[src/rtl/scmp_bus_ctl.sv]
// SC/MP external bus cycle controller: daisy-chain arbitration, address strobe,
// stretched RD_n/WR_n strobe with HOLD_n wait states. Optional abort: SCMP_BUS_TIMEOUT_EN.
module scmp_bus_ctl #(
  parameter int unsigned STROBE_MIN = 2,
  parameter int unsigned TIMEOUT    = 255
) (
  input  logic        clk,
  input  logic        rst_n,
  input  logic        req_rd,
  input  logic        req_wr,
  input  logic [3:0]  req_flags,
  input  logic [15:0] addr_in,
  input  logic [7:0]  wdata,
  output logic        stall,
  output logic        done,
  output logic [7:0]  rdata,
  output logic [15:0] bus_addr,
  output logic [7:0]  bus_dout,
  input  logic [7:0]  bus_din,
  output logic [3:0]  bus_flags,
  output logic        bus_ADS_n,
  output logic        bus_RD_n,
  output logic        bus_WR_n,
  output logic        bus_BREQ,
  input  logic        bus_ENIN,
  output logic        bus_ENOUT,
  input  logic        bus_HOLD_n,
  output logic        timeout
);

  if (STROBE_MIN < 1 || STROBE_MIN > 15) begin : g_bad_strobe_min
    $error("STROBE_MIN out of range 1-15");
  end
  if (TIMEOUT < 1 || TIMEOUT > 255) begin : g_bad_timeout
    $error("TIMEOUT out of range 1-255");
  end

  localparam logic [3:0] SMIN = 4'(STROBE_MIN);

  typedef enum logic [2:0] {
    S_IDLE,
    S_ARB,
    S_ADDR,
    S_STROBE,
    S_DONE
  } state_t;

  state_t      state_q;
  logic [3:0]  cnt_q;
  logic [7:0]  rdata_q;
  logic [15:0] addr_q;
  logic [7:0]  dout_q;
  logic [3:0]  flags_q;
  logic        is_rd_q;
  logic        done_q;
  logic        breq_q;
  logic        ads_n_q;
  logic        rd_n_q;
  logic        wr_n_q;
  logic        req_any;

`ifdef SCMP_BUS_TIMEOUT_EN
  localparam logic [7:0] TLAST = 8'(TIMEOUT - 1);
  logic [7:0] tcnt_q;
  logic       tmo_q;
`endif

  assign req_any = req_rd | req_wr;

  always_ff @(posedge clk) begin
    if (!rst_n) begin
      state_q <= S_IDLE;
      cnt_q   <= '0;
      rdata_q <= '0;
      addr_q  <= '0;
      dout_q  <= '0;
      flags_q <= '0;
      is_rd_q <= 1'b0;
      done_q  <= 1'b0;
      breq_q  <= 1'b0;
      ads_n_q <= 1'b1;
      rd_n_q  <= 1'b1;
      wr_n_q  <= 1'b1;
`ifdef SCMP_BUS_TIMEOUT_EN
      tcnt_q  <= '0;
      tmo_q   <= 1'b0;
`endif
    end else begin
      done_q <= 1'b0;
`ifdef SCMP_BUS_TIMEOUT_EN
      tmo_q  <= 1'b0;
`endif
      unique case (state_q)
        S_IDLE: begin
          if (req_any) begin
            addr_q  <= addr_in;
            dout_q  <= wdata;
            flags_q <= req_flags;
            is_rd_q <= req_rd;  // read wins when both are requested
            breq_q  <= 1'b1;
            state_q <= S_ARB;
`ifdef SCMP_BUS_TIMEOUT_EN
            tcnt_q  <= '0;
`endif
          end
        end
        S_ARB: begin
          if (bus_ENIN) begin
            ads_n_q <= 1'b0;
            state_q <= S_ADDR;
          end
`ifdef SCMP_BUS_TIMEOUT_EN
          else if (tcnt_q == TLAST) begin
            breq_q  <= 1'b0;
            done_q  <= 1'b1;
            tmo_q   <= 1'b1;
            if (is_rd_q) rdata_q <= 8'hFF;
            state_q <= S_DONE;
          end else begin
            tcnt_q <= tcnt_q + 8'd1;
          end
`endif
        end
        S_ADDR: begin
          ads_n_q <= 1'b1;
          rd_n_q  <= ~is_rd_q;
          wr_n_q  <= is_rd_q;
          cnt_q   <= 4'd1;
          state_q <= S_STROBE;
`ifdef SCMP_BUS_TIMEOUT_EN
          tcnt_q  <= '0;
`endif
        end
        S_STROBE: begin
          // cnt_q counts strobe-low cycles including the current one
          if (cnt_q < SMIN) begin
            cnt_q <= cnt_q + 4'd1;
          end else if (bus_HOLD_n) begin
            rd_n_q  <= 1'b1;
            wr_n_q  <= 1'b1;
            breq_q  <= 1'b0;
            done_q  <= 1'b1;
            cnt_q   <= '0;
            if (is_rd_q) rdata_q <= bus_din;
            state_q <= S_DONE;
          end
`ifdef SCMP_BUS_TIMEOUT_EN
          else if (tcnt_q == TLAST) begin
            rd_n_q  <= 1'b1;
            wr_n_q  <= 1'b1;
            breq_q  <= 1'b0;
            done_q  <= 1'b1;
            tmo_q   <= 1'b1;
            cnt_q   <= '0;
            if (is_rd_q) rdata_q <= 8'hFF;
            state_q <= S_DONE;
          end else begin
            tcnt_q <= tcnt_q + 8'd1;
          end
`endif
        end
        S_DONE: begin
          state_q <= S_IDLE;
        end
        default: begin
          state_q <= S_IDLE;
        end
      endcase
    end
  end

  assign stall     = req_any & ~done_q;
  assign bus_ENOUT = bus_ENIN & (state_q == S_IDLE) & ~req_any;
  assign done      = done_q;
  assign rdata     = rdata_q;
  assign bus_addr  = addr_q;
  assign bus_dout  = dout_q;
  assign bus_flags = flags_q;
  assign bus_ADS_n = ads_n_q;
  assign bus_RD_n  = rd_n_q;
  assign bus_WR_n  = wr_n_q;
  assign bus_BREQ  = breq_q;
`ifdef SCMP_BUS_TIMEOUT_EN
  assign timeout   = tmo_q;
`else
  assign timeout   = 1'b0;
`endif

endmodule

[config.mk]
export PLATFORM = ihp-sg13g2
export DESIGN_NAME = scmp_bus_ctl
export DESIGN_NICKNAME = d
export VERILOG_FILES = /design/src/rtl/scmp_bus_ctl.sv
export SDC_FILE = /design/constraint.sdc
export NUM_CORES = 1
export LEC_CHECK = 0
export ABC_AREA = 1
export BUFFER_PORTS_ARGS = -buffer_cell sg13g2_buf_4
export CORE_MARGIN = 20
export CORE_UTILIZATION = 30
export CTS_BUF_LIST = sg13g2_buf_4
export DETAILED_ROUTE_END_ITERATION = 10
export GPL_TIMING_DRIVEN = 0
export PLACE_DENSITY = 0.62
export SYNTH_ARGS = -nofsm -noshare
export SYNTH_HDL_FRONTEND = slang
export SYNTH_SLANG_ARGS = --single-unit
export TNS_END_PERCENT = 1
[constraint.sdc]
create_clock -name clk -period 1.8 [get_ports clk]
set_clock_uncertainty 0.2 [all_clocks]
set_input_delay 0.09 -clock clk [delete_from_list [all_inputs] [get_ports clk]]
set_output_delay 0.09 -clock clk [all_outputs]
set_load 0.01 [all_outputs]
# Word level (Yosys, flattened, before mapping)
# Index checks and enable logic that the tools add are counted.
dict set report classes {
  bitwise_logic 10
  magnitude_cmp 1
  reduce_logical 12
  muxes 19
  eq_ne 8
  n_addsub 1
}
# cell count
set op_table {}
lappend op_table {{3-bit two-way mux} 4}
lappend op_table {{3-bit case mux with 4 select lines} 1}
lappend op_table {{4-bit AND reduction} 3}
lappend op_table {{4-bit two-way mux} 2}
lappend op_table {{2-bit inequality test (second input constant)} 4}
lappend op_table {{1-bit case mux with 2 select lines} 4}
lappend op_table {{4-bit case mux with 2 select lines} 1}
lappend op_table {{1-bit two-way mux} 7}
lappend op_table {{3-bit by 2-bit equality test with 1-bit output (second input constant)} 2}
lappend op_table {{1-bit inverter} 6}
lappend op_table {{2-bit AND reduction} 3}
lappend op_table {{2-bit nonzero test} 3}
lappend op_table {{4-bit by 1-bit adder with 4-bit output (second input constant)} 1}
lappend op_table {{4-bit by 2-bit < comparator with 1-bit output (second input constant)} 1}
lappend op_table {{1-bit bitwise AND} 3}
lappend op_table {{3-bit by 1-bit equality test with 1-bit output (second input constant)} 1}
lappend op_table {{3-bit logical NOT} 1}
lappend op_table {{3-bit inequality test (second input constant)} 1}
lappend op_table {{3-bit AND reduction} 1}
lappend op_table {{3-bit OR reduction} 1}
lappend op_table {{1-bit OR} 1}
dict set report word_totals {
  inputBits 42
  output_inout_bits 44
  ff_bits 49
  word_cells 63
}

# Depth between registers and ports, before layout
# Gate-level depths: netlist of the first run.
dict set report depth {
  word_depth 3
  mapped_depth 8
  depth_no_buf 8
}

# Worst setup path after synthesis of the first run
# OpenSTA, ideal clock, no wires.
dict set report synth_path {
  path_kind {reg2reg}
  startpoint {reg state_q[0]}
  endpoint {reg rdata_q[5], in the netlist rdata[5]}
  stages_incl_launch_ff 8
  setup_time_ps 122
  path_slack_ps 732
  synth_period_minus_slack_ps 1068
  t_arrival_ps 746
  required_ps 1478
  path_buffers 2
  cell_sequence {dfrbpq_1 inv_1 nor2_2 nand3_1 buf_4 buf_8 o21ai_1 a21oi_1}
}
dict set report synth_via {
  elab_chain_len 2
}
# item line
set synth_lines {}
lappend synth_lines {{start: declaration} 48} ;# state_t state_q;
lappend synth_lines {{start signal: assignment} 72} ;# state_q <= S_IDLE;
lappend synth_lines {{start signal: assignment} 101} ;# state_q <= S_ARB;
lappend synth_lines {{start signal: assignment} 110} ;# state_q <= S_ADDR;
lappend synth_lines {{3-bit by 2-bit equality test with 1-bit output} 93} ;# unique case (state_q)
lappend synth_lines {{4-bit AND reduction (no line)} n/a}
lappend synth_lines {{end signal: assignment} 144} ;# if (is_rd_q) rdata_q <= bus_din;
lappend synth_lines {{end: declaration} 50} ;# logic [7:0] rdata_q;
# Every way passes these cells.
# A chain may end at the register's enable or synchronous reset.

# Worst setup path after layout of the first run
dict set report layout_path {
  startpoint {in req_rd}
  endpoint {reg addr_q[5], in the netlist bus_addr[5]}
}
dict set report layout_via {
  elab_chain_len 2
}
# item line
set layout_lines {}
lappend layout_lines {{start: declaration} 9} ;# input logic req_rd,
lappend layout_lines {{1-bit OR} 68} ;# assign req_any = req_rd | req_wr;
lappend layout_lines {{2-bit AND reduction (no line)} n/a}
lappend layout_lines {{end signal: assignment} 96} ;# addr_q <= addr_in;
lappend layout_lines {{end: declaration} 51} ;# logic [15:0] addr_q;
# Every way passes these cells.

==> report_table.html, run 1 <==
<table>
<tr><th>Metric</th><th>Value</th></tr>
<tr><th colspan="2">Finish</th></tr>
<tr><td>Layout Area Growth over Synthesis</td><td>62.46%</td></tr>
<tr><td>Share of post-route cells with drive strength above 1</td><td>26.19%</td></tr>
<tr><td>Final-stage net count</td><td>463</td></tr>
<tr><td>Number of antenna diodes</td><td>0</td></tr>
<tr><td>Number of inserted filler cells in the final layout</td><td>733</td></tr>
<tr><th colspan="2">Synthesis</th></tr>
<tr><td>Share of the synthesized netlist area taken by xor and xnor gates</td><td>0%</td></tr>
<tr><td>Post-synthesis area per instance</td><td>16.77 µm²</td></tr>
<tr><td>Area of the mapped netlist</td><td>3857 µm²</td></tr>
<tr><td>Top cell types by occurrence after synthesis</td><td>sg13g2_dfrbpq_1 (47), sg13g2_a21oi_1 (44), sg13g2_inv_1 (43)</td></tr>
<tr><td>Synth unique cells</td><td>21</td></tr>
<tr><td>Top-area cell type share of the netlist area</td><td>59.69%</td></tr>
<tr><td>Largest family of logic cells by synthesized area</td><td>compound AO/OA/AOI/OAI gates</td></tr>
<tr><td>Library cell with the highest instance count after synthesis</td><td>sg13g2_dfrbpq_1</td></tr>
<tr><td>Portion of the post-synthesis area used by sequential elements</td><td>59.69%</td></tr>
<tr><td>Post-synthesis sequential element count</td><td>47</td></tr>
<tr><td>Biggest area contributors in the synthesized netlist</td><td>sg13g2_dfrbpq_1 (60%), sg13g2_a21oi_1 (10%), sg13g2_o21ai_1 (9.9%), sg13g2_inv_1 (6.1%), sg13g2_buf_8 (2.4%)</td></tr>
<tr><td>Mux cell area share after synthesis</td><td>0%</td></tr>
<tr><td>Top cell type by total area after synthesis</td><td>sg13g2_dfrbpq_1</td></tr>
<tr><td>Synthesized netlist cell count</td><td>230</td></tr>
<tr><td>Predominant post-synthesis flop cell</td><td>sg13g2_dfrbpq_1</td></tr>
<tr><td>Post-synthesis compound-gate area fraction</td><td>20.23%</td></tr>
<tr><td>Synthesis Warnings</td><td>1</td></tr>
<tr><td>Simple-gate share of the synthesized area</td><td>7.667%</td></tr>
<tr><th colspan="2">Floorplanning</th></tr>
<tr><td>FP Rows</td><td>29</td></tr>
<tr><td>Number of well taps</td><td>0</td></tr>
<tr><td>Core Footprint</td><td>12,370 µm²</td></tr>
<tr><td>Die H</td><td>around 150 µm</td></tr>
<tr><td># IOs</td><td>86</td></tr>
<tr><td>Overall die area</td><td>23,530 µm²</td></tr>
<tr><td>Starting density of the core</td><td>31.20%</td></tr>
<tr><td>Width of the die</td><td>153.4 µm</td></tr>
<tr><th colspan="2">Clocking</th></tr>
<tr><td>Clock transition at the registers of the reported paths</td><td>0.05 ns</td></tr>
<tr><td>Longest Clk Path Bufs</td><td>2</td></tr>
<tr><td>Master cell of the clock root buffer</td><td>sg13g2_buf_4</td></tr>
<tr><td>Number of buffers added by the clock tree synthesis step</td><td>9</td></tr>
<tr><td>CTS tree</td><td>built</td></tr>
<tr><td>Depth of the CTS H-tree</td><td>3</td></tr>
<tr><td>Clock sinks</td><td>47</td></tr>
<tr><td>Later-pin clock latency in the skew report</td><td>between 0.2 and 0.25 ns</td></tr>
<tr><th colspan="2">Hold path</th></tr>
<tr><td>Hold Path Origin</td><td>req_wr</td></tr>
<tr><td>Hold EP</td><td>state_q[0]$_SDFFE_PN0P_</td></tr>
<tr><td>Path type of the worst min-delay path</td><td>input port to register</td></tr>
<tr><td>Count of cells along the worst hold path</td><td>5</td></tr>
<tr><th colspan="2">GRT</th></tr>
<tr><td>Via count of the first global-routing pass</td><td>2,179</td></tr>
<tr><td>Maximum number of pins on one net before global-route repair</td><td>9</td></tr>
<tr><td>Total overflow reported by the global router</td><td>0</td></tr>
<tr><td>Initial antenna violation count</td><td>0</td></tr>
<tr><td>Wire length of the first global-routing pass</td><td>approximately 15,000 µm</td></tr>
<tr><td>Global routing usage summed across all routing layers</td><td>under 10%</td></tr>
<tr><th colspan="2">Detailed routing</th></tr>
<tr><td>Post-route DRC</td><td>0</td></tr>
<tr><td>Count of vias placed by the detailed router</td><td>1,946</td></tr>
<tr><td>Routed wire length</td><td>about 9000 µm</td></tr>
<tr><td>Vias per Instance</td><td>about 4.6</td></tr>
<tr><td>First drt pass iteration count</td><td>4</td></tr>
<tr><td>Average wire per standard cell</td><td>22.04 µm</td></tr>
<tr><td>Number of nets with antenna violations after routing</td><td>0</td></tr>
<tr><td>DRC violation total after the first TritonRoute iteration</td><td>48</td></tr>
<tr><th colspan="2">STA</th></tr>
<tr><td>Number of failing setup endpoints in the final timing report</td><td>0</td></tr>
<tr><td>Post-route minimum period</td><td>~1.6 ns</td></tr>
<tr><td>Fmax</td><td>643.2 MHz</td></tr>
<tr><td>Number of endpoints with negative hold slack in the final report</td><td>0</td></tr>
<tr><td>Setup ws final</td><td>between 0.2 and 0.25 ns</td></tr>
<tr><td>Max-slew violation count</td><td>0</td></tr>
<tr><td>Max-fanout violation count</td><td>0</td></tr>
<tr><td>Worst slew margin</td><td>92.22%</td></tr>
<tr><td>Measured slew at the worst slew-check pin</td><td>0.1950 ns</td></tr>
<tr><td>Setup repair after global routing missed its margin</td><td>false</td></tr>
<tr><td>Setup Total Neg Slack</td><td>0 ns</td></tr>
<tr><td>Fraction of the cycle the final worst path needs</td><td>86.37%</td></tr>
<tr><th colspan="2">Job</th></tr>
<tr><td>Maxcap violations</td><td>0</td></tr>
<tr><th colspan="2">Pwr</th></tr>
<tr><td>P per Cell Area</td><td>387.0 nW/µm²</td></tr>
<tr><td>Static leakage</td><td>426.4 nW</td></tr>
<tr><td>Maximum resistive drop on vdd</td><td>3.839 mV</td></tr>
<tr><td>Post-layout total power</td><td>about 2.4 mW</td></tr>
<tr><th colspan="2">Worst setup path</th></tr>
<tr><td>Flop-to-flop setup slack</td><td>approximately 0.33 ns</td></tr>
<tr><td>Endpoint required time on the critical path</td><td>roughly 1.7 ns</td></tr>
<tr><td>Critical path arrival</td><td>1.46 ns</td></tr>
<tr><td>R2r startpoint</td><td>state_q[0]$_SDFFE_PN0P_</td></tr>
<tr><td>Critical-path maximum fanout</td><td>8</td></tr>
<tr><td>Kind of critical path</td><td>input port to register</td></tr>
<tr><td>Terminus of the critical flop-to-flop path</td><td>bus_BREQ$_SDFFE_PN0P_</td></tr>
<tr><td>Nature of the critical path endpoint</td><td>register</td></tr>
<tr><td>Startpoint class of the critical path</td><td>input port</td></tr>
<tr><td>Worst Reg2Reg Path Length in Cells</td><td>10</td></tr>
<tr><th colspan="2">Place</th></tr>
<tr><td>Final weighted congestion in routability-driven placement</td><td>0.5335</td></tr>
<tr><td>Number of input and output port buffers inserted</td><td>83</td></tr>
<tr><td>Worst setup slack after placement</td><td>0.2121 ns</td></tr>
<tr><td>Detailed placement HPWL</td><td>7116 µm</td></tr>
<tr><th colspan="2">Status</th></tr>
<tr><td>Outcome</td><td>finished, final reports clean</td></tr>
</table>
==> cell type report <==
cell class / count / area [µm²] / share of cell area [%]
Tie cell: 48 / 348.4 / 5.559
Sequential cell: 47 / 2302 / 36.74
Inverter: 46 / 259.5 / 4.140
Clock buffer: 9 / 130.6 / 2.085
Multi-Input combinational cell: 120 / 1076 / 17.17
Timing Repair Buffer: 134 / 1940 / 30.95
Clock inverter: 1 / 5.443 / 0.08686
Buffer: 15 / 205.0 / 3.272
==> worst max-delay path, stage by stage <==
cell	delay [ns]
sg13g2_dlygate4sd3_1	0.36
sg13g2_buf_4	0.08
sg13g2_nor2_1	0.11
sg13g2_nand2b_2	0.12
sg13g2_buf_4	0.10
sg13g2_buf_8	0.07
sg13g2_buf_2	0.14
sg13g2_buf_8	0.11
sg13g2_buf_1	0.17
sg13g2_a21oi_1	0.10
==> power breakdown <==
| group | switching [mW] | total, mW | internal [mW] |
|---|---|---|---|
| sequential | 0.0378 | 1.57 | 1.53 |
| clock | 0.226 | 0.412 | 0.186 |
| combinational | 0.195 | 0.448 | 0.252 |
| total | 0.460 | 2.43 | 1.97 |
==> stage by stage <==
| step | cell area, µm² | util, % | hold slack [ns] | cells |
|---|---|---|---|---|
| 3_3_place_gp | 5396 | 43.64 | 0.07895 | 359 |
| 3_5_place_dp | 5476 | 44.28 | 0.07783 | 370 |
| 2_1_floorplan | 4191 | - | 0.002401 | 276 |
| 4_1_cts | 6265 | 50.67 | 0.03740 | 420 |
| 6_report | 6267 | 50.68 | 0.04000 | 420 |
| 5_1_grt | 6267 | 50.68 | 0.06723 | 420 |
==> per-layer routing <==
| layer | up-vias | routed length [µm] | GRT usage, % |
|---|---|---|---|
| Metal5 | - | 0 | 0 |
| Metal4 | 0 | 34 | 0 |
| Metal3 | 6 | 4296 | 9.289 |
| Metal2 | 827 | 4924 | 13.59 |
| Metal1 | 1113 | - | - |
==> repair_timing <==
action / in CTS / in global routing
setup endpoints to repair: 0 / 1
hold endpoints to repair: 43 / 0
gates resized for setup: 0 / 1
hold buffers: 40 / 0
setup buffers: 0 / 0
==> how the worst max path moves through the flow <==
| stage | from | to | slack, ns | cells past startpoint |
|---|---|---|---|---|
| after global routing | req_rd | bus_addr[5]$_SDFFE_PN0P_ | 0.11 | 10 |
| after detailed placement | state_q[0]$_SDFFE_PN0P_ | bus_addr[5]$_SDFFE_PN0P_ | 0.21 | 10 |
| after global placement | state_q[0]$_SDFFE_PN0P_ | rdata[6]$_SDFFE_PN0P_ | 0.61 | 7 |
| final | req_rd | bus_addr[5]$_SDFFE_PN0P_ | 0.25 | 10 |
| after floorplan | state_q[0]$_SDFFE_PN0P_ | rdata[5]$_SDFFE_PN0P_ | 0.73 | 7 |
| after CTS | req_rd | bus_addr[5]$_SDFFE_PN0P_ | 0.10 | 10 |
==> placed cells by master (no fill, tap or decap) <==
cell                   n
sg13g2_nor2_1          7
sg13g2_nand2_2         2
sg13g2_inv_4           1
sg13g2_nand3b_1        1
sg13g2_a21oi_1        44
sg13g2_nor2b_1         1
sg13g2_nand2b_2        1
sg13g2_inv_2           2
sg13g2_buf_8           4
sg13g2_buf_2           2
sg13g2_nor2_2          2
sg13g2_dfrbpq_1       47
sg13g2_inv_1          44
sg13g2_nor3_1          3
sg13g2_tielo           1
sg13g2_nand2_1         9
sg13g2_buf_4          96
sg13g2_dlygate4sd3_1  40
sg13g2_tiehi          47
sg13g2_buf_1          16
sg13g2_nand3_1         8
sg13g2_o21ai_1        42
==> registers in the layout (all words and copies together) (netlist names) <==
| register | count |
|---|---|
| bus_addr | 16 |
| bus_ADS_n | 1 |
| bus_flags | 4 |
| rdata | 8 |
| is_rd_q | 1 |
| state_q | 3 |
| bus_WR_n | 1 |
| bus_dout | 8 |
| bus_RD_n | 1 |
| done | 1 |
| bus_BREQ | 1 |
| cnt_q | 2 |
==> kinds of logic after synthesis <==
kind of cell	count (synthesis)
other	2
DFF	47
AOI/OAI and AO/OA	86
buffers and inverters	61
and+or+nand+nor	34
(Power assumes the default switching activity.)
==> run 2: changes to the inputs <==
--- a/config.mk
+++ b/config.mk
@@ -7,12 +7,14 @@
 export LEC_CHECK = 0
 export ABC_AREA = 1
 export BUFFER_PORTS_ARGS = -buffer_cell sg13g2_buf_4
+export CELL_PAD_IN_SITES_DETAIL_PLACEMENT = 0
+export CELL_PAD_IN_SITES_GLOBAL_PLACEMENT = 2
 export CORE_MARGIN = 20
 export CORE_UTILIZATION = 30
 export CTS_BUF_LIST = sg13g2_buf_4
 export DETAILED_ROUTE_END_ITERATION = 10
 export GPL_TIMING_DRIVEN = 0
-export PLACE_DENSITY = 0.62
+export PLACE_DENSITY = 0.87
 export SYNTH_ARGS = -nofsm -noshare
 export SYNTH_HDL_FRONTEND = slang
 export SYNTH_SLANG_ARGS = --single-unit
==> run 2 against run 1 <==
Sequential share of layout area stayed put. Final cell count did not move. Fmax down 3.4%. Utilization unchanged. Sequential power is essentially flat. Total power is essentially flat. Via count is 1.0% higher. Die area did not move. Critical path depth did not move. Routed wire length shrank 0.31%. Register-to-register slack lost 0.05 ns. Combinational power barely moved. Critical path type unchanged.
==> report_table.html, run 2 (synthesis gave the netlist of run 1 again) <==
<table>
<tr><th>Metric</th><th>Value</th></tr>
<tr><th colspan="2">Status</th></tr>
<tr><td>Outcome</td><td>finished, final reports clean</td></tr>
<tr><th colspan="2">Detailed routing</th></tr>
<tr><td>Vias per Instance</td><td>4.681</td></tr>
<tr><td>First drt pass iteration count</td><td>4</td></tr>
<tr><td>Routed wire length</td><td>9227 µm</td></tr>
<tr><td>Post-route DRC</td><td>0</td></tr>
<tr><td>Count of vias placed by the detailed router</td><td>1,966</td></tr>
<tr><td>DRC violation total after the first TritonRoute iteration</td><td>57</td></tr>
<tr><td>Number of nets with antenna violations after routing</td><td>0</td></tr>
<tr><td>Average wire per standard cell</td><td>21.97 µm</td></tr>
<tr><th colspan="2">Clocking</th></tr>
<tr><td>Number of buffers added by the clock tree synthesis step</td><td>9</td></tr>
<tr><td>Depth of the CTS H-tree</td><td>3</td></tr>
<tr><td>Clock transition at the registers of the reported paths</td><td>0.05 ns</td></tr>
<tr><td>Later-pin clock latency in the skew report</td><td>0.23 ns</td></tr>
<tr><td>Post-CTS setup buffers</td><td>0</td></tr>
<tr><td>Longest Clk Path Bufs</td><td>2</td></tr>
<tr><td>Master cell of the clock root buffer</td><td>sg13g2_buf_4</td></tr>
<tr><td>CTS tree</td><td>built</td></tr>
<tr><td>Clock sinks</td><td>47</td></tr>
<tr><th colspan="2">GRT</th></tr>
<tr><td>Wire length of the first global-routing pass</td><td>14,460 µm</td></tr>
<tr><td>Via count of the first global-routing pass</td><td>2,171</td></tr>
<tr><td>Maximum number of pins on one net before global-route repair</td><td>9</td></tr>
<tr><td>Global routing usage summed across all routing layers</td><td>5.530%</td></tr>
<tr><td>Total overflow reported by the global router</td><td>0</td></tr>
<tr><td>Initial antenna violation count</td><td>0</td></tr>
<tr><th colspan="2">Finish</th></tr>
<tr><td>Number of flip-flops under the largest register name</td><td>16</td></tr>
<tr><td>Top library cells by usage in the layout, fill and taps aside</td><td>sg13g2_buf_4 (96), sg13g2_dfrbpq_1 (47), sg13g2_tiehi (47)</td></tr>
<tr><td>Final-stage net count</td><td>about 460</td></tr>
<tr><td>Layout Area Growth over Synthesis</td><td>62.46%</td></tr>
<tr><td>Number of antenna diodes</td><td>0</td></tr>
<tr><td>Number of inserted filler cells in the final layout</td><td>~740</td></tr>
<tr><td>Commonest non-fill, non-tap cell in the layout</td><td>sg13g2_buf_4</td></tr>
<tr><td>Share of post-route cells with drive strength above 1</td><td>26.19%</td></tr>
<tr><th colspan="2">STA</th></tr>
<tr><td>Max-slew violation count</td><td>0</td></tr>
<tr><td>Number of failing setup endpoints in the final timing report</td><td>0</td></tr>
<tr><td>Number of endpoints with negative hold slack in the final report</td><td>0</td></tr>
<tr><td>Setup ws final</td><td>between 0.15 and 0.2 ns</td></tr>
<tr><td>Worst slew margin</td><td>91.60%</td></tr>
<tr><td>Setup repair after global routing missed its margin</td><td>false</td></tr>
<tr><td>Fmax</td><td>approximately 620 MHz</td></tr>
<tr><td>Max-fanout violation count</td><td>0</td></tr>
<tr><td>Fraction of the cycle the final worst path needs</td><td>a little under 90%</td></tr>
<tr><td>Setup Total Neg Slack</td><td>0 ns</td></tr>
<tr><td>Post-route minimum period</td><td>1.609 ns</td></tr>
<tr><td>Measured slew at the worst slew-check pin</td><td>0.2107 ns</td></tr>
<tr><th colspan="2">Worst setup path</th></tr>
<tr><td>Largest stage delay, worst path</td><td>0.36 ns</td></tr>
<tr><td>Critical path arrival</td><td>1.51 ns</td></tr>
<tr><td>R2r startpoint</td><td>state_q[0]$_SDFFE_PN0P_</td></tr>
<tr><td>Ordered cell list for the critical path</td><td>dlygate4sd3_1, buf_4, nor2_1, nand2b_2, buf_4, buf_8, buf_2, buf_8, buf_1, a21oi_1</td></tr>
<tr><td>Endpoint required time on the critical path</td><td>1.70 ns</td></tr>
<tr><td>Critical-path maximum fanout</td><td>8</td></tr>
<tr><td>Nature of the critical path endpoint</td><td>register</td></tr>
<tr><td>Source of the critical timing path</td><td>req_rd</td></tr>
<tr><td>Startpoint class of the critical path</td><td>input port</td></tr>
<tr><td>Worst-path cell with the longest stage delay</td><td>sg13g2_dlygate4sd3_1</td></tr>
<tr><td>Kind of critical path</td><td>input port to register</td></tr>
<tr><td>Worst Reg2Reg Path Length in Cells</td><td>10</td></tr>
<tr><th colspan="2">Pwr</th></tr>
<tr><td>Static leakage</td><td>about 420 nW</td></tr>
<tr><td>Maximum resistive drop on vdd</td><td>2.926 mV</td></tr>
<tr><td>P per Cell Area</td><td>387.4 nW/µm²</td></tr>
<tr><td>Post-layout total power</td><td>2.428 mW</td></tr>
<tr><th colspan="2">Floorplanning</th></tr>
<tr><td>Number of well taps</td><td>0</td></tr>
<tr><td>Core Footprint</td><td>12,370 µm²</td></tr>
<tr><td>FP Rows</td><td>29</td></tr>
<tr><td>Width of the die</td><td>153.4 µm</td></tr>
<tr><td>Overall die area</td><td>23,530 µm²</td></tr>
<tr><td>Die H</td><td>between 150 and 200 µm</td></tr>
<tr><td>Starting density of the core</td><td>31.20%</td></tr>
<tr><td># IOs</td><td>86</td></tr>
<tr><th colspan="2">Place</th></tr>
<tr><td>Detailed placement HPWL</td><td>7277 µm</td></tr>
<tr><td>Number of input and output port buffers inserted</td><td>83</td></tr>
<tr><td>Worst setup slack after placement</td><td>0.2156 ns</td></tr>
<tr><td>Final weighted congestion in routability-driven placement</td><td>approximately 0.52</td></tr>
<tr><th colspan="2">Hold path</th></tr>
<tr><td>Path type of the worst min-delay path</td><td>input port to register</td></tr>
<tr><td>Count of cells along the worst hold path</td><td>5</td></tr>
<tr><td>Hold Path Origin</td><td>req_wr</td></tr>
<tr><th colspan="2">Job</th></tr>
<tr><td>Maxcap violations</td><td>0</td></tr>
</table>
## run 2: cell counts in the layout (fill, tap and decap cells not counted)
No cell type changed its count.
## run 2: final timing paths
path / slack, ns / end
max: 0.19 / bus_addr[7]$_SDFFE_PN0P_
min: 0.05 / state_q[0]$_SDFFE_PN0P_
max reg2reg: 0.28 / bus_addr[7]$_SDFFE_PN0P_
min reg2reg: 0.09 / bus_dout[5]$_SDFFE_PN0P_
## run 2: where the power goes
| group | internal, mW | switching (mW) |
|---|---|---|
| clock | 0.186 | 0.229 |
| combinational | 0.252 | 0.196 |
| sequential | 1.53 | 0.0370 |
## run 2: stage by stage
step                instance area [µm²]  cells  hold slack (ns)  utilization, %
floorplan                          4191    276         0.002401               -
global placement                   5396    359          0.07869           43.64
detailed placement                 5476    370          0.08003           44.28
CTS                                6265    420          0.05225           50.67
global route                       6267    420          0.07016           50.68
finish                             6267    420          0.05036           50.68
## run 2: what timing repair did
action	in CTS	in global routing
resized for setup	0	1
hold endpoints to repair	43	0
setup endpoints to repair	0	1
hold buffers	40	0
## run 2: critical path: cells and delay by family
| kind | cells | cell delay, ns |
|---|---|---|
| AOI/OAI and AO/OA | 1 | 0.13 |
| and+or+nand+nor | 2 | 0.25 |
| buffers and inverters | 7 | 1.03 |
## run 2: area by class of cell
| type | count | area (µm²) | share of cell area [%] |
|---|---|---|---|
| clock buffers | 9 | 130.6 | 2.085 |
| tie cells | 48 | 348.4 | 5.559 |
| repair buffers | 134 | 1940 | 30.95 |
| clock inverters | 1 | 5.443 | 0.08686 |
| plain buffers | 15 | 205.0 | 3.272 |
| flip-flops and latches | 47 | 2302 | 36.74 |
| inverters | 46 | 259.5 | 4.140 |
| multi-input cells | 120 | 1076 | 17.17 |
## run 2: layer usage
layer	vias to the layer above	track usage (%)	wire length, µm
Metal2	838	14.39	5214
Metal4	0	0	73
Metal1	1111	-	-
Metal3	17	8.444	3939
Metal5	-	0	0
==> run 3: changes to the inputs <==
==> constraint.sdc (replaced) <==
create_clock -name clk -period 2.1 [get_ports clk]
set_clock_uncertainty 0.2 [all_clocks]
set_input_delay 0.105 -clock clk [delete_from_list [all_inputs] [get_ports clk]]
set_output_delay 0.105 -clock clk [all_outputs]
set_load 0.01 [all_outputs]
==> run 3 against run 2 <==
Non-clock buffer count rose by 1. Register-to-register slack improved by 0.13 ns. Sequential power fell by 14%. Cell area rose by 0.23%. Critical endpoint is now bus_addr[11]$_SDFFE_PN0P_. Global-route usage barely moved. Highest routed layer unchanged. Routed wire length rose by 0.26%. Total power fell by 14%. Critical path depth did not move. Utilization rose by 0.12 points.
==> report_table.html, run 3 (synthesis gave the netlist of run 1 again) <==
<table>
<tr><th>Metric</th><th>Value</th></tr>
<tr><th colspan="2">Clocking</th></tr>
<tr><td>CTS tree</td><td>built</td></tr>
<tr><td>Number of buffers added by the clock tree synthesis step</td><td>9</td></tr>
<tr><td>Later-pin clock latency in the skew report</td><td>approximately 0.23 ns</td></tr>
<tr><td>Clock transition at the registers of the reported paths</td><td>approximately 0.05 ns</td></tr>
<tr><td>Clock sinks</td><td>47</td></tr>
<tr><td>Master cell of the clock root buffer</td><td>sg13g2_buf_4</td></tr>
<tr><td>Depth of the CTS H-tree</td><td>3</td></tr>
<tr><td>Number of gates resized after cts</td><td>0</td></tr>
<tr><td>Longest Clk Path Bufs</td><td>2</td></tr>
<tr><th colspan="2">Hold path</th></tr>
<tr><td>Count of cells along the worst hold path</td><td>5</td></tr>
<tr><td>Hold EP</td><td>state_q[0]$_SDFFE_PN0P_</td></tr>
<tr><td>Hold Path Origin</td><td>req_wr</td></tr>
<tr><td>Path type of the worst min-delay path</td><td>input port to register</td></tr>
<tr><th colspan="2">Place</th></tr>
<tr><td>Final weighted congestion in routability-driven placement</td><td>0.5219</td></tr>
<tr><td>Number of input and output port buffers inserted</td><td>83</td></tr>
<tr><td>Detailed placement HPWL</td><td>7277 µm</td></tr>
<tr><th colspan="2">Floorplanning</th></tr>
<tr><td>Die H</td><td>~150 µm</td></tr>
<tr><td>Number of well taps</td><td>0</td></tr>
<tr><td>Starting density of the core</td><td>31.20%</td></tr>
<tr><td>FP Rows</td><td>29</td></tr>
<tr><td># IOs</td><td>86</td></tr>
<tr><td>Width of the die</td><td>~150 µm</td></tr>
<tr><td>Overall die area</td><td>23,530 µm²</td></tr>
<tr><td>Core Footprint</td><td>12,370 µm²</td></tr>
<tr><th colspan="2">STA</th></tr>
<tr><td>Max-slew violation count</td><td>0</td></tr>
<tr><td>Measured slew at the worst slew-check pin</td><td>0.2375 ns</td></tr>
<tr><td>Fraction of the cycle the final worst path needs</td><td>86.20%</td></tr>
<tr><td>Setup Total Neg Slack</td><td>0 ns</td></tr>
<tr><td>Final-layout worst hold slack</td><td>0.06524 ns</td></tr>
<tr><td>Number of failing setup endpoints in the final timing report</td><td>0</td></tr>
<tr><td>Post-route minimum period</td><td>1.810 ns</td></tr>
<tr><td>Setup repair after global routing missed its margin</td><td>false</td></tr>
<tr><td>Fmax</td><td>~550 MHz</td></tr>
<tr><td>Number of endpoints with negative hold slack in the final report</td><td>0</td></tr>
<tr><td>Worst slew margin</td><td>between 90% and 100%</td></tr>
<tr><td>Max-fanout violation count</td><td>0</td></tr>
<tr><th colspan="2">Detailed routing</th></tr>
<tr><td>DRT Metal2 WL</td><td>5233 µm</td></tr>
<tr><td>Post-route DRC</td><td>0</td></tr>
<tr><td>Number of nets with antenna violations after routing</td><td>0</td></tr>
<tr><td>Vias per Instance</td><td>approximately 4.7</td></tr>
<tr><td>DRC violation total after the first TritonRoute iteration</td><td>58</td></tr>
<tr><td>Average wire per standard cell</td><td>between 20 and 25 µm</td></tr>
<tr><td>First drt pass iteration count</td><td>4</td></tr>
<tr><td>Routed length on Metal4</td><td>73 µm</td></tr>
<tr><td>Routed wire length</td><td>9251 µm</td></tr>
<tr><td>Count of vias placed by the detailed router</td><td>roughly 2.0k</td></tr>
<tr><td>Metal3 wire length</td><td>3945 µm</td></tr>
<tr><th colspan="2">Pwr</th></tr>
<tr><td>P per Cell Area</td><td>about 330 nW/µm²</td></tr>
<tr><td>Static leakage</td><td>423.9 nW</td></tr>
<tr><td>Maximum resistive drop on vdd</td><td>between 2 and 3 mV</td></tr>
<tr><th colspan="2">Finish</th></tr>
<tr><td>Number of inserted filler cells in the final layout</td><td>735</td></tr>
<tr><td>Number of antenna diodes</td><td>0</td></tr>
<tr><td>Commonest non-fill, non-tap cell in the layout</td><td>sg13g2_buf_4</td></tr>
<tr><td>Share of post-route cells with drive strength above 1</td><td>25.89%</td></tr>
<tr><td>Number of flip-flops under the largest register name</td><td>16</td></tr>
<tr><td>Top library cells by usage in the layout, fill and taps aside</td><td>sg13g2_buf_4 (96), sg13g2_dfrbpq_1 (47), sg13g2_tiehi (47)</td></tr>
<tr><td>Final-stage net count</td><td>approximately 460</td></tr>
<tr><td>Layout Area Growth over Synthesis</td><td>62.84%</td></tr>
<tr><td>Core Util, Final</td><td>50.80%</td></tr>
<tr><th colspan="2">Worst setup path</th></tr>
<tr><td>Critical-path maximum fanout</td><td>8</td></tr>
<tr><td>Endpoint required time on the critical path</td><td>approximately 2 ns</td></tr>
<tr><td>Worst Reg2Reg Path Length in Cells</td><td>10</td></tr>
<tr><td>Nature of the critical path endpoint</td><td>register</td></tr>
<tr><td>Startpoint class of the critical path</td><td>input port</td></tr>
<tr><td>Critical path arrival</td><td>1.72 ns</td></tr>
<tr><td>Flop-to-flop setup slack</td><td>0.41 ns</td></tr>
<tr><td>Kind of critical path</td><td>input port to register</td></tr>
<tr><td>R2r startpoint</td><td>state_q[0]$_SDFFE_PN0P_</td></tr>
<tr><td>Terminus of the critical flop-to-flop path</td><td>bus_addr[11]$_SDFFE_PN0P_</td></tr>
<tr><th colspan="2">Job</th></tr>
<tr><td>Maxcap violations</td><td>0</td></tr>
<tr><th colspan="2">GRT</th></tr>
<tr><td>Wire length of the first global-routing pass</td><td>between 10,000 and 15,000 µm</td></tr>
<tr><td>Initial antenna violation count</td><td>0</td></tr>
<tr><td>Via count of the first global-routing pass</td><td>2,174</td></tr>
<tr><td>Maximum number of pins on one net before global-route repair</td><td>9</td></tr>
<tr><td>Global routing usage summed across all routing layers</td><td>about 5.5%</td></tr>
<tr><td>Total overflow reported by the global router</td><td>0</td></tr>
<tr><th colspan="2">Status</th></tr>
<tr><td>Outcome</td><td>finished, final reports clean</td></tr>
</table>
[run 3: changes by cell type in the layout (fill, tap and decap cells not counted)]
cell,delta
sg13g2_buf_2,-1
sg13g2_dlygate4sd3_1,+1
sg13g2_buf_1,+1
[run 3: per-layer routing]
metal / share of wire (%) / global-route usage (%) / vias up
Metal5: 0 / 0 / -
Metal4: 0.79 / 0 / 0
Metal2: 57 / 14.41 / 837
Metal3: 43 / 8.444 / 17
Metal1: - / - / 1114
[run 3: area by class of cell]
cell class / instances / area [µm²] / area share (%)
Clock inverter: 1 / 5.443 / 0.08666
Clock buffer: 9 / 130.6 / 2.080
Tie cell: 48 / 348.4 / 5.546
Buffer: 15 / 205.0 / 3.264
Sequential cell: 47 / 2302 / 36.66
Timing Repair Buffer: 135 / 1954 / 31.11
Multi-Input combinational cell: 120 / 1076 / 17.13
Inverter: 46 / 259.5 / 4.131
[run 3: how the worst max path moves through the flow]
stage / start / end / slack, ns / depth (start not counted)
after floorplan: state_q[0]$_SDFFE_PN0P_ / rdata[5]$_SDFFE_PN0P_ / 1.03 / 7
after global placement: state_q[0]$_SDFFE_PN0P_ / rdata[6]$_SDFFE_PN0P_ / 0.86 / 7
after detailed placement: req_rd / bus_addr[10]$_SDFFE_PN0P_ / 0.51 / 9
after CTS: req_rd / bus_addr[11]$_SDFFE_PN0P_ / 0.26 / 10
after global routing: req_rd / bus_addr[11]$_SDFFE_PN0P_ / 0.22 / 10
final: req_rd / bus_addr[11]$_SDFFE_PN0P_ / 0.29 / 10
[run 3: per-stage QoR]
step | setup WS [ns] | cells | power (mW) | area [µm²]
2_1_floorplan | 1.032 | 276 | 1.506 | 4191
4_1_cts | 0.2631 | 421 | 2.106 | 6281
6_report | 0.2898 | 421 | 2.082 | 6281
5_1_grt | 0.2244 | 421 | 2.177 | 6281
3_3_place_gp | 0.8592 | 359 | 1.682 | 5396
3_5_place_dp | 0.5125 | 370 | 1.696 | 5476
[run 3: power by group]
part	internal, mW	total, mW	switching [mW]
Combinational	0.218	0.386	0.168
Clock	0.159	0.355	0.196
Sequential	1.31	1.34	0.0317
[run 3: worst max-delay path, cell delays in order]
cell and delay (ns):
sg13g2_dlygate4sd3_1 0.36, sg13g2_buf_4 0.08, sg13g2_nor2_1 0.12, sg13g2_nand2b_2 0.13
sg13g2_buf_4 0.10, sg13g2_buf_8 0.07, sg13g2_buf_1 0.21, sg13g2_o21ai_1 0.09
sg13g2_dlygate4sd3_1 0.39, sg13g2_a21oi_1 0.06
[run 3: what timing repair did]
action,CTS,global route
setup endpoints to repair,0,0
setup buffers,0,0
endpoints found under the hold margin,43,0
hold buffers,41,0
